===== config.mk =====
export PLATFORM = ihp-sg13g2
export DESIGN_NAME = uart_tx_sched
export DESIGN_NICKNAME = d
export VERILOG_FILES = /design/src/rtl/uart_pkg.sv /design/src/rtl/rr_arbiter4.sv /design/src/rtl/uart_tx_sched.sv
export SDC_FILE = /design/constraint.sdc
export NUM_CORES = 1
export LEC_CHECK = 0
export BUFFER_PORTS_ARGS = -buffer_cell sg13g2_buf_4
export CORE_MARGIN = 20
export CORE_UTILIZATION = 35
export CTS_BUF_LIST = sg13g2_buf_8
export CTS_CLUSTER_SIZE = 4
export DETAILED_ROUTE_END_ITERATION = 8
export GPL_ROUTABILITY_DRIVEN = 0
export GPL_TIMING_DRIVEN = 0
export SETUP_SLACK_MARGIN = 0.15
export SLEW_MARGIN = 20
export SYNTH_ARGS = -nofsm -noshare
export SYNTH_HDL_FRONTEND = slang
export SYNTH_SLANG_ARGS = --single-unit

===== constraint.sdc =====
create_clock -name clk -period 2.5 [get_ports clk]
set_input_delay 0.125 -clock clk [delete_from_list [all_inputs] [get_ports clk]]
set_output_delay 0.125 -clock clk [all_outputs]
set_load 0.01 [all_outputs]

===== src/rtl/uart_pkg.sv =====
// Shared definitions for the UART transmit scheduler: FSM encoding and frame header format.
// Latency: n/a (types, constants and a pure helper function only).
// Backpressure: n/a.
package uart_pkg;

    typedef enum logic [2:0] {
        ST_IDLE     = 3'd0,
        ST_SEND_HDR = 3'd1,
        ST_WAIT_HDR = 3'd2,
        ST_SEND_PAY = 3'd3,
        ST_WAIT_PAY = 3'd4
    } state_t;

    // Upper nibble of every header byte unless overridden at the top level.
    localparam logic [3:0] HDR_TAG_DEFAULT = 4'hA;

    // Header byte layout: {tag[3:0], HDR_PAD[1:0], requester index[1:0]}.
    localparam logic [1:0] HDR_PAD = 2'b00;

    // Round-robin pointer after reset, so requester 0 is searched first.
    localparam logic [1:0] LAST_GRANT_RST = 2'd3;

    function automatic logic [7:0] hdr_byte(input logic [3:0] tag, input logic [1:0] idx);
        return {tag, HDR_PAD, idx};
    endfunction

endpackage


===== src/rtl/rr_arbiter4.sv =====
// Four-way round-robin selector: picks the first pending request after 'last'.
// Latency: purely combinational, zero cycles.
// Backpressure: none; the caller decides whether to act on the grant.
//
// Ports:
//   req[3:0]      pending request flags
//   last[1:0]     index granted most recently; search starts at last+1 (mod 4)
//   gnt_valid     at least one request pending
//   gnt_idx[1:0]  selected requester (0 when gnt_valid is low)
module rr_arbiter4 (
    input  logic [3:0] req,
    input  logic [1:0] last,
    output logic       gnt_valid,
    output logic [1:0] gnt_idx
);

    logic [1:0] cand;

    // Walk offsets from lowest priority (4 == last itself) to highest (1),
    // so the final hit is the nearest requester after 'last'.
    always_comb begin
        gnt_valid = 1'b0;
        gnt_idx   = 2'd0;
        cand      = 2'd0;
        for (int k = 4; k >= 1; k--) begin
            cand = last + 2'(k);
            if (req[cand]) begin
                gnt_valid = 1'b1;
                gnt_idx   = cand;
            end
        end
    end

endmodule


===== src/rtl/uart_tx_sched.sv =====
// Frame scheduler in front of a byte UART transmitter: grants one requester round-robin and sends {header, payload}.
// Latency: grant cycle -> header tx_start next cycle; payload tx_start one cycle after the header byte drains.
// Backpressure: waits for tx_busy to rise and fall per byte; never starts while tx_busy is high; one idle cycle between frames.
//
// Ports:
//   clk, reset       single rising-edge clock, synchronous active-high reset
//   req_valid[3:0]   per-requester byte pending
//   req_data[31:0]   requester i payload on [8i+7:8i]
//   req_ready[3:0]   one-cycle accept pulse to the granted requester
//   tx_start         start pulse to the UART transmitter
//   tx_data[7:0]     byte to the UART transmitter, held until the next send
//   tx_busy          busy flag from the UART transmitter
//   grant_id[1:0]    requester currently owning the link
//   sched_busy       high whenever a frame is in progress
module uart_tx_sched
    import uart_pkg::*;
#(
    parameter int         NUM_REQ = 4,
    parameter logic [3:0] HDR_TAG = HDR_TAG_DEFAULT
) (
    input  logic                 clk,
    input  logic                 reset,
    input  logic [NUM_REQ-1:0]   req_valid,
    input  logic [8*NUM_REQ-1:0] req_data,
    output logic [NUM_REQ-1:0]   req_ready,
    output logic                 tx_start,
    output logic [7:0]           tx_data,
    input  logic                 tx_busy,
    output logic [1:0]           grant_id,
    output logic                 sched_busy
);

    state_t     state, state_nxt;
    logic [1:0] last_grant;
    logic       seen_busy;
    logic [7:0] pay;
    logic [1:0] grant;
    logic [7:0] tx_data_r;

    logic       gnt_valid;
    logic [1:0] gnt_idx;
    logic [7:0] gnt_byte;
    logic       grant_take;
    logic       wait_exit;

    rr_arbiter4 u_arb (
        .req       (req_valid),
        .last      (last_grant),
        .gnt_valid (gnt_valid),
        .gnt_idx   (gnt_idx)
    );

    always_comb begin
        gnt_byte = 8'h00;
        for (int i = 0; i < NUM_REQ; i++) begin
            if (gnt_idx == 2'(i)) begin
                gnt_byte = req_data[8*i +: 8];
            end
        end
    end

    // Next-state and pulse outputs. SEND states also hold off on tx_busy so a
    // start can never overlap a transmission still in flight.
    always_comb begin
        state_nxt  = state;
        req_ready  = '0;
        tx_start   = 1'b0;
        grant_take = 1'b0;
        wait_exit  = 1'b0;
        unique case (state)
            ST_IDLE: begin
                if (gnt_valid && !tx_busy) begin
                    req_ready[gnt_idx] = 1'b1;
                    grant_take         = 1'b1;
                    state_nxt          = ST_SEND_HDR;
                end
            end
            ST_SEND_HDR: begin
                if (!tx_busy) begin
                    tx_start  = 1'b1;
                    state_nxt = ST_WAIT_HDR;
                end
            end
            ST_WAIT_HDR: begin
                if (seen_busy && !tx_busy) begin
                    wait_exit = 1'b1;
                    state_nxt = ST_SEND_PAY;
                end
            end
            ST_SEND_PAY: begin
                if (!tx_busy) begin
                    tx_start  = 1'b1;
                    state_nxt = ST_WAIT_PAY;
                end
            end
            ST_WAIT_PAY: begin
                if (seen_busy && !tx_busy) begin
                    wait_exit = 1'b1;
                    state_nxt = ST_IDLE;
                end
            end
            default: begin
                state_nxt = ST_IDLE;
            end
        endcase
    end

    always_ff @(posedge clk) begin
        if (reset) begin
            state      <= ST_IDLE;
            last_grant <= LAST_GRANT_RST;
            seen_busy  <= 1'b0;
            pay        <= 8'h00;
            grant      <= 2'd0;
            tx_data_r  <= 8'h00;
        end else begin
            state <= state_nxt;

            // Payload and index are captured at grant so later changes on the
            // requester side cannot disturb the frame.
            if (grant_take) begin
                pay       <= gnt_byte;
                grant     <= gnt_idx;
                tx_data_r <= hdr_byte(HDR_TAG, gnt_idx);
            end

            if (state == ST_WAIT_HDR && wait_exit) begin
                tx_data_r <= pay;
            end

            if (state == ST_WAIT_HDR || state == ST_WAIT_PAY) begin
                if (wait_exit) begin
                    seen_busy <= 1'b0;
                end else if (tx_busy) begin
                    seen_busy <= 1'b1;
                end
            end

            if (state == ST_WAIT_PAY && wait_exit) begin
                last_grant <= grant;
            end
        end
    end

    assign tx_data    = tx_data_r;
    assign grant_id   = grant;
    assign sched_busy = (state != ST_IDLE);

endmodule


* After elaboration in Yosys (flattened, before gate mapping)
Index checks and enable logic that the tools add are counted.
Word-level totals: flip-flop bits (word level) 24, output and inout bits 16, word-level logic and storage cells 83
Cells by class: order comparisons 6, mux-type cells 40, add/sub/neg operators 3, reduce and logical (&&, ||, !) cells 16, equality and inequality tests 12
Operator list (count):
- $mux 8 | 6
- $mux 1 | 17
- $lt 2x3->1 const B | 5
- $mux 3 | 5
- $pmux 3 s5 | 1
- $ne 2x2->1 const B | 5
- $bmux 1 s2 | 4
- $mux 2 | 4
- $mux 4 | 2
- $eq 3x2->1 const B | 2
- $logic_and 1x1->1 | 5
- $reduce_and 5->1 | 1
- $add 2x2->2 const B | 2
- $eq 2x2->1 const B | 2
- $reduce_bool 2->1 | 2
- $reduce_or 2->1 | 2
- $eq 3x1->1 const B | 1
- $eq 3x3->1 const B | 1
- $logic_not 3->1 | 1
- $reduce_bool 3->1 | 1
- $add 2x1->2 const B | 1
- $demux 1 s2 | 1
- $eq 2x1->1 const B | 1
- $ge 2x1->1 const B | 1
- 4 further kinds | 4

* Depth between registers and ports, before layout
Gate-level depths: netlist of the first run.
depth after elaboration 12, gate-level depth with buffers 8

* Hierarchy
A second synthesis of the first run with hierarchy kept.
Unflattened totals: cell total of the unflattened synthesis 149, area total of the unflattened synthesis 2621.7 um2
By module, submodules not included:
- uart_tx_sched | cells an instance 134, instances 1, area each 2480.2 um2
- rr_arbiter4 | cells an instance 15, instances 1, area each 141.5 um2

* Worst setup path before layout of the first run
OpenSTA, ideal clock, no wires.
path type reg-to-output, from register state[1], to output port req_ready[0], arrival 0.929 ns, data required time 2.375 ns, slack 1.446 ns, cell stages (with the launch flop) 7, buffers on the path 2, path through dfrbpq_1 nor2_1 nand2_2 or3_1 buf_2 buf_2 nor3_1
Between the ends: cells in the longest elaborated chain, start to end 2
RTL lines:
- from (decl) | line uart_tx_sched.sv:33 | state_t state, state_nxt;
- from (signal assigned) | line uart_tx_sched.sv:117 | state <= state_nxt;
- $logic_not 3->1 | line uart_tx_sched.sv:70 | unique case (state)
- $mux 4 | line uart_tx_sched.sv:70
- to (decl) | line uart_tx_sched.sv:25 | output logic [NUM_REQ-1:0] req_ready,
No other way between the ends.

* Final worst setup path of the first run
from register state[2], to output port req_ready[0]
The elaborated chain is that of the path after synthesis.

==> impl_metrics.py, run 1 <==
metrics = {
    "timing": {
        "final-setup-viol-count": 0,
        "drv_slew": 0,
        "slew_headroom_pct": 76.5,
        "timing.fmax_mhz": 636,
        "fin_setup_tns_ns": 0,
        "fin_crit_ns": 1.57,
        "tightest_slew_ns": 0.589,
        "finalHoldViolCount": 0,
        "fanout_violations": 0,
        "finalClockSkew_ns": 0.00159,
        "fin_crit_sh_pct": 62.9,
        "grt_setup_unrepaired": "no",
    },
    "floorplan": {
        "ioPinCount": 55,
        "die_x_um": 128,
        "start_util_pct": 37.2,
        "rows": 22,
        "dieArea_um2": 16400,
        "taps": 0,
        "core_area_um2": 7300,
        "die_h_um": 128,
    },
    "clock_network": {
        "ctsRootBufferMaster": "buf_8",
        "cts.sink_count": 24,
        "max-clock-path-buffers": 2,
        "path_clk_slew_ns": 0.03,
        "clk_latency_ns": 0.14,
        "cts_resized": 0,
        "numCtsBuffers": 5,
        "hold_buffers": 0,
        "cts_setup_buffers": 0,
        "htreeDepth": 2,
        "cts_tree": "built",
    },
    "final_layout": {
        "seq_area_um2": 1180,
        "design_area_um2": 3840,
        "multi_input_area_um2": 1280,
        "final_nets": 296,
        "n_fill_cell": 433,
        "layout_commonest_cell": "buf_4",
        "layout_common_cells": "buf_4, dfrbpq_1, tiehi, inv_1, nor2_1",
        "antennaDiodeCount": 0,
        "syn2layout_area_growth_pct": 41.2,
        "drive_gt1_share_pct": 29.8,
    },
    "worst_setup_path": {
        "rrSetupSlack_ns": 1.04,
        "cpMaxStageDelayCell": "dfrbpq_1",
        "start_kind": "register",
        "arrival_ns": 1.45,
        "r2r_start": "state[2]",
        "cp_top_family": "buffers and inverters",
        "r2r-end": "pay[6]",
        "path_class": "reg -> out",
        "critPathMaxFanout": 8,
        "r2r_cells": 9,
        "endpoint_kind": "output port",
        "crit_required_ns": 2.38,
        "cpPeakStageDelay_ns": 0.17,
        "crit_buf_inv": 7,
        "crit_chain": "buf_4 -> buf_1 -> inv_1 -> nand2_2 -> or3_1 -> buf_2 -> buf_2 -> buf_1 -> nor3_1 -> buf_4",
    },
    "detailed_routing": {
        "dr.first_iter.drc_count": 35,
        "dr_wl_metal4_um": 25,
        "totalWireLength_um": 5710,
        "drc": 0,
        "wl_metal2_um": 3110,
        "wire_per_inst_um": 22.4,
        "firstDrtPassIters": 4,
        "final_antenna_net_count": 0,
        "viasPerCell": 4.97,
        "wl_metal3_um": 2570,
        "num_vias": 1268,
    },
    "placement": {
        "dp_hpwl_um": 4850,
        "portBuffers": 54,
        "place_area_um2": 3720,
    },
    "yosys": {
        "ys_seq_area_share_pct": 43.3,
        "syn_inst": 166,
        "yosysUniqueCellTypes": 30,
        "syn-cell-area_um2": 2720,
        "synth-seq-cells": 24,
        "syn_avg_cell_area_um2": 16.4,
        "synth_warnings": 1,
    },
    "global_route": {
        "grt.busiest_layer": "Metal2",
        "grt_pass1_wl_um": 8830,
        "antenna_found_initial": 0,
        "grtUsagemetal2_pct": 12.3,
        "track_usage_pct": 5.02,
        "grt_pass1_vias": 1390,
        "grt_max_degree": 9,
        "grt_overflow": 0,
        "grt_use_metal4_pct": 0,
        "grt.metal3_usage_pct": 8.30,
    },
    "power_and_ir_drop": {
        "fin_total_pwr_uw": 949,
        "p_leak_nw": 241,
        "seq_power_share_pct": 58.7,
        "ir_drop_v": 0.00140,
        "power_density_nw_per_um2": 247,
        "pwr-share-clk_pct": 24.8,
        "combPwrFrac_pct": 16.4,
        "internal_power_uw": 785,
        "sw_frac_of_total_pct": 17.2,
        "switching_power_uw": 163,
    },
    "hold_path": {
        "hold_end": "state[0]",
        "whs_path_depth": 2,
        "min_from": "reset",
        "min_path_type": "in -> reg",
    },
    "status": {
        "outcome": "completed",
    },
    "run": {
        "drv_cap": 0,
    },
}
how the worst max path moves through the flow:
stage                        start           end  slack, ns  cells after the start
final                     state[2]  req_ready[0]       0.93                     10
after CTS                 state[2]  req_ready[1]       0.90                     10
after floorplan           state[1]  req_ready[0]       1.45                      6
after global placement    state[1]  req_ready[1]       1.26                      7
after global routing      state[2]  req_ready[1]       0.77                     10
after detailed placement  state[2]   grant_id[0]       1.03                      9
routing by layer:
metal | vias to the layer above | part of all wire, %
Metal5 | - | 0
Metal4 | 0 | 0.44
Metal3 | 6 | 45
Metal2 | 516 | 54
Metal1 | 746 | -
per-stage QoR:
step | utilization, % | instances | hold WS [ns] | worst slack, ns
floorplan | - | 189 | 0.186 | 1.45
finish | 52.5 | 255 | 0.133 | 0.929
global route | 52.5 | 255 | 0.137 | 0.767
CTS | 52.5 | 255 | 0.128 | 0.903
detailed placement | 50.9 | 250 | 0.280 | 1.03
global placement | 50.2 | 243 | 0.280 | 1.26
worst register-to-register path, stage by stage (launching register included):
cell and delay [ns]:
dfrbpq_1 0.17, buf_4 0.07, buf_1 0.13, inv_1 0.11, nand2_2 0.08, nor3_2 0.26, buf_8 0.15, buf_1 0.20
o21ai_1 0.12, a21oi_2 0.06
cells in the mapped netlist, drive strengths merged:
library cell  count  share of area [%]
mux2              1               0.67
nand3b            1               0.47
nor3              6                2.8
nand3             9                3.0
or3               1               0.47
nor4              4                1.6
nand2            11                3.1
nor2             15                4.0
a21oi            17                6.5
xnor2             2                1.1
inv              23                4.6
tiehi             1               0.27
or2               1               0.40
a22oi             2               0.80
nand2b            3                1.0
and2              2               0.67
o21ai            11                3.7
dfrbpq           24                 43
and3              4                1.9
a21o              4                1.9
buf              10                4.6
mux4              8                 11
nor2b             6                2.1
registers in the layout (all words and copies together), names as in the netlist:
signal      flops
tx_data         8
seen_busy       1
pay             8
last_grant      2
state           3
grant_id        2
kinds of logic (layout without fill, tap and decap cells):
kind of cell           count (synthesis)  count (layout)  synth area share, %
AND/OR/NAND/NOR                       63              63                 21.5
AO/OA/AOI/OAI                         34              34                 12.8
buffers and inverters                 33              99                 9.21
flip-flops                            24              24                 43.3
multiplexers                           9               9                 11.9
XOR/XNOR                               2               2                 1.07
other                                  1              24                0.267
final cells by class:
cell class              count  share of cell area, %
repair buffers             61                   21.7
tie cells                  24                   4.54
plain buffers              10                   3.26
clock buffers               5                   3.07
flip-flops and latches     24                   30.6
multi-input cells         108                   33.5
inverters                  23                   3.26
power by group through the flow:
stage	registers (mW)	clock network, mW	logic (mW)
3_3_place_gp	0.561	0	0.153
3_5_place_dp	0.561	0	0.158
6_report	0.557	0.236	0.156
4_1_cts	0.557	0.240	0.159
5_1_grt	0.559	0.251	0.171
2_1_floorplan	0.560	0	0.0873
No activity file was read; power rests on OpenSTA's default activity.
==> run 2: changes to the inputs <==
clock period = 1.45 ns   (was 2.5 ns; I/O delays follow)
==> run 2 against run 1 <==
Wire length grew 0.60%. Critical path depth did not move. Utilization up 1.9 points. Combinational power grew 91%. First-iteration DRC count up 29%. Via count increased by 1.2%. Hold slack worse by 0.051 ns. Critical path type unchanged. Critical endpoint is now req_ready[1].
==> impl_metrics.py, run 2 (synthesized netlist as in run 1, its figures left out) <==
metrics = {
    "detailed_routing": {
        "dr.first_iter.drc_count": 45,
        "top_layer": "Metal4",
        "num_vias": 1283,
        "firstDrtPassIters": 4,
        "drc": 0,
        "totalWireLength_um": 5740,
        "wl_metal2_um": 3170,
        "wl_metal3_um": 2560,
        "final_antenna_net_count": 0,
        "viasPerCell": 4.95,
        "wire_per_inst_um": 22.2,
        "dr_wl_metal4_um": 11,
    },
    "placement": {
        "place_area_um2": 3720,
        "place_inst": 250,
        "portBuffers": 54,
        "dp_hpwl_um": 4850,
    },
    "worst_setup_path": {
        "rrSetupSlack_ns": 0.25,
        "cpPeakStageDelay_ns": 0.17,
        "crit_buf_inv": 7,
        "r2r_cells": 10,
        "cpMaxStageDelayCell": "dfrbpq_1",
        "endpoint_kind": "output port",
        "crit_path_frequent_cell": "buf_8",
        "r2r_start": "state[2]",
        "path_class": "reg -> out",
        "critPathMaxFanout": 8,
        "start_kind": "register",
        "cp_top_family": "buffers and inverters",
        "crit_required_ns": 1.38,
        "crit_cells": 10,
        "crit_chain": "buf_4 -> buf_8 -> inv_4 -> nand2_2 -> or3_1 -> buf_8 -> buf_8 -> buf_8 -> nor3_2 -> buf_4",
        "r2r-end": "pay[6]",
        "arrival_ns": 1.16,
    },
    "timing": {
        "tightest_slew_ns": 0.578,
        "finalClockSkew_ns": 0.00155,
        "timing.fmax_mhz": 813,
        "drv_slew": 0,
        "final-setup-viol-count": 0,
        "fanout_violations": 0,
        "slew_headroom_pct": 77.0,
        "hold_slack_ns": 0.0824,
        "finalHoldViolCount": 0,
        "fin_crit_ns": 1.23,
        "grt_setup_unrepaired": "yes",
        "fin_crit_sh_pct": 84.8,
    },
    "floorplan": {
        "dieArea_um2": 16400,
        "core_area_um2": 7300,
        "die_h_um": 128,
        "start_util_pct": 37.2,
        "ioPinCount": 55,
        "die_x_um": 128,
        "rows": 22,
        "taps": 0,
    },
    "power_and_ir_drop": {
        "ir_drop_v": 0.00242,
        "power_density_nw_per_um2": 419,
        "fin_total_pwr_mw": 1.67,
        "p_leak_nw": 235,
    },
    "status": {
        "outcome": "completed",
    },
    "final_layout": {
        "layout_common_cells": "buf_4, tiehi, dfrbpq_1, inv_1, nor2_1",
        "final_cells": 259,
        "syn2layout_area_growth_pct": 46.3,
        "design_area_um2": 3980,
        "layout_commonest_cell": "buf_4",
        "antennaDiodeCount": 0,
        "final_nets": 300,
        "drive_gt1_share_pct": 33.2,
    },
    "global_route": {
        "antenna_found_initial": 0,
        "grt_pass1_wl_um": 8870,
        "grt_pass1_vias": 1404,
        "grt_max_degree": 9,
        "track_usage_pct": 5.04,
        "grt_overflow": 0,
    },
    "clock_network": {
        "ctsRootBufferMaster": "buf_8",
        "hold_buffers": 0,
        "clk_latency_ns": 0.14,
        "path_clk_slew_ns": 0.03,
        "max-clock-path-buffers": 2,
        "cts_tree": "built",
        "numCtsBuffers": 5,
        "cts.sink_count": 24,
        "htreeDepth": 2,
    },
    "hold_path": {
        "hold_end": "state[0]",
        "min_path_type": "in -> reg",
        "min_from": "reset",
        "whs_path_depth": 2,
    },
    "run": {
        "drv_cap": 0,
    },
}
[run 2: routing by layer]
| layer | vias up | global-route usage [%] |
|---|---|---|
| Metal5 | - | 0 |
| Metal4 | 0 | 0 |
| Metal3 | 2 | 8.28 |
| Metal2 | 524 | 12.4 |
| Metal1 | 757 | - |
[run 2: report_power, final]
part           total [mW]  switching, mW  internal [mW]
logic               0.298          0.118          0.180
registers           0.962         0.0183          0.943
clock network       0.406          0.152          0.254
total                1.67          0.288           1.38
[run 2: timing repair]
item | CTS | global route
pin swaps | 2 | 2
endpoints found under the setup margin | 16 | 8
setup buffers | 4 | 0
resized for setup | 10 | 9
[run 2: how the worst max path moves through the flow]
stage	startpoint	endpoint	slack, ns
after floorplan	last_grant[0]	pay[0]	0.41
after global placement	state[1]	tx_data[1]	0.25
after detailed placement	state[2]	grant_id[0]	-0.02
after global routing	state[2]	req_ready[1]	0.15
after CTS	state[2]	req_ready[1]	0.12
final	state[2]	req_ready[1]	0.22
[run 2: through the flow]
step                setup WS, ns  util, %  TNS [ns]
finish                     0.220     54.4         0
global route               0.146     54.4         0
CTS                        0.124     53.4         0
detailed placement       -0.0219     50.9   -0.0433
global placement           0.247     50.2         0
floorplan                  0.411        -         0
[run 2: area by class of cell]
| class | count | area [µm²] |
|---|---|---|
| tie | 24 | 174 |
| multi-input combinational | 108 | 1310 |
| inverter | 23 | 131 |
| sequential | 24 | 1180 |
| fill | 424 | 3330 |
| clock buffer | 5 | 118 |
| timing repair buffer | 65 | 914 |
| buffer | 10 | 154 |
==> run 3: changes to the inputs <==
clock period = 1.1 ns   (was 1.45 ns; I/O delays follow)
==> run 3 against run 2 <==
The flow now finishes with violations (setup timing). Die area unchanged. Critical path depth increased by 2. Power increased by 44%. Clock power increased by 40%. Sequential share of layout area decreased by 4.3 points. Register-to-register slack got worse by 0.32 ns. First-iteration DRC count increased by 8.9%. Utilization increased by 9.5 points. Sequential power increased by 32%. Clock skew increased by 0.0022 ns. Flip-flop and latch count unchanged. Hold slack got worse by 0.015 ns. Critical endpoint is now pay[6].
==> impl_metrics.py, run 3 (synthesized netlist as in run 1, its figures left out) <==
metrics = {
    "floorplan": {
        "rows": 22,
        "core_area_um2": 7300,
        "die_x_um": 128,
        "ioPinCount": 55,
        "dieArea_um2": 16400,
        "start_util_pct": 37.2,
        "die_h_um": 128,
        "taps": 0,
    },
    "worst_setup_path": {
        "start_kind": "register",
        "critPathMaxFanout": 6,
        "cpPeakStageDelay_ns": 0.18,
        "crit_chain": "buf_8 -> buf_16 -> inv_8 -> nand2_2 -> buf_1 -> buf_2 -> nor3_2 -> buf_2 -> buf_8 -> buf_16 -> o21ai_1 -> a21oi_2",
        "arrival_ns": 1.20,
        "path_class": "reg -> reg",
        "cpMaxStageDelayCell": "dfrbpq_1",
        "r2r_cells": 12,
        "crit_required_ns": 1.12,
        "endpoint_kind": "register",
    },
    "global_route": {
        "grt_pass1_wl_um": 9510,
        "grt_max_degree": 9,
        "track_usage_pct": 5.36,
        "antenna_found_initial": 0,
        "grt_overflow": 0,
        "grt_pass1_vias": 1501,
    },
    "power_and_ir_drop": {
        "p_leak_nw": 213,
        "ir_drop_v": 0.00403,
        "power_density_nw_per_um2": 514,
    },
    "detailed_routing": {
        "wl_metal3_um": 2730,
        "final_antenna_net_count": 0,
        "drc": 0,
        "wire_per_inst_um": 22.2,
        "totalWireLength_um": 6330,
        "viasPerCell": 4.99,
        "wl_metal2_um": 3510,
        "dr_wl_metal4_um": 91,
        "firstDrtPassIters": 4,
        "num_vias": 1421,
        "dr.first_iter.drc_count": 49,
    },
    "status": {
        "violations": "setup timing",
        "outcome": "finished with violations",
    },
    "placement": {
        "dp_hpwl_um": 4730,
        "portBuffers": 54,
    },
    "timing": {
        "finalHoldViolCount": 0,
        "hold_slack_ns": 0.0673,
        "drv_slew": 0,
        "fin_crit_sh_pct": 107,
        "fin_crit_ns": 1.17,
        "fin_ws_ns": -0.0736,
        "final-setup-viol-count": 18,
        "tightest_slew_ns": 0.315,
        "fanout_violations": 0,
        "grt_setup_unrepaired": "yes",
        "fin_setup_tns_ns": -0.783,
        "finalClockSkew_ns": 0.00377,
        "timing.fmax_mhz": 852,
        "slew_headroom_pct": 87.4,
    },
    "clock_network": {
        "cts_tree": "built",
        "cts.sink_count": 24,
        "htreeDepth": 2,
        "clk_latency_ns": 0.15,
        "max-clock-path-buffers": 2,
        "ctsRootBufferMaster": "buf_8",
        "numCtsBuffers": 5,
        "path_clk_slew_ns": 0.03,
    },
    "final_layout": {
        "final_nets": 323,
        "layout_commonest_cell": "buf_4",
        "antennaDiodeCount": 0,
        "drive_gt1_share_pct": 43.2,
        "syn2layout_area_growth_pct": 71.9,
        "layout_common_cells": "buf_4, inv_1, tiehi, dfrbpq_1, buf_8",
    },
    "hold_path": {
        "min_path_type": "in -> reg",
        "whs_path_depth": 2,
    },
    "run": {
        "drv_cap": 0,
    },
}
run 3: cell types whose count changed in the layout (fill, tap and decap cells not counted), sizes merged:
cell	change
buf	+23
inv	+3
run 3: critical path, delay by kind of cell (launching register included):
kind / cells / cell delay [ns]
compound gates: 2 / 0.14
simple gates: 2 / 0.14
buf+inv: 8 / 0.60
flops: 1 / 0.18
run 3: final timing paths:
path	start	to	slack, ns
worst max-delay path	state[2]	pay[6]	-0.07
worst min-delay path	reset	state[0]	0.07
worst max register to register	state[2]	pay[6]	-0.07
worst min register to register	pay[6]	tx_data[6]	0.29
run 3: per-stage QoR:
step	utilization, %	setup slack, ns	instances	power (mW)	cell area, µm²
CTS	61.7	-0.0655	280	2.38	4510
global route	64.0	-0.144	285	2.48	4670
finish	64.0	-0.0736	285	2.40	4670
detailed placement	51.0	-0.333	250	1.64	3730
floorplan	-	0.0605	189	1.47	2890
global placement	50.3	-0.0490	243	1.63	3680
run 3: report_power, final:
group	switching [mW]	internal, mW
Sequential	0.0260	1.24
Clock	0.225	0.344
Combinational	0.194	0.367
run 3: layout make-up:
class	instances	area [µm²]
plain buffers	10	201
clock buffers	5	118
clock inverters	3	16.3
fillers	359	2630
inverters	23	138
multi-input cells	108	1380
flip-flops and latches	24	1180
tie cells	24	174
repair buffers	88	1460
run 3: what timing repair did:
| item | in CTS | in global routing |
|---|---|---|
| hold buffers | 0 | 0 |
| gates resized for setup | 55 | 20 |
| setup endpoints to repair | 22 | 25 |
| pin swaps | 22 | 15 |
| setup buffers | 22 | 5 |
run 3: routing by layer:
layer / global-route usage (%) / part of all wire [%] / vias to the layer above
Metal5: 0 / 0 / -
Metal3: 8.48 / 43 / 12
Metal2: 13.6 / 55 / 601
Metal4: 0 / 1.4 / 0
Metal1: - / - / 808
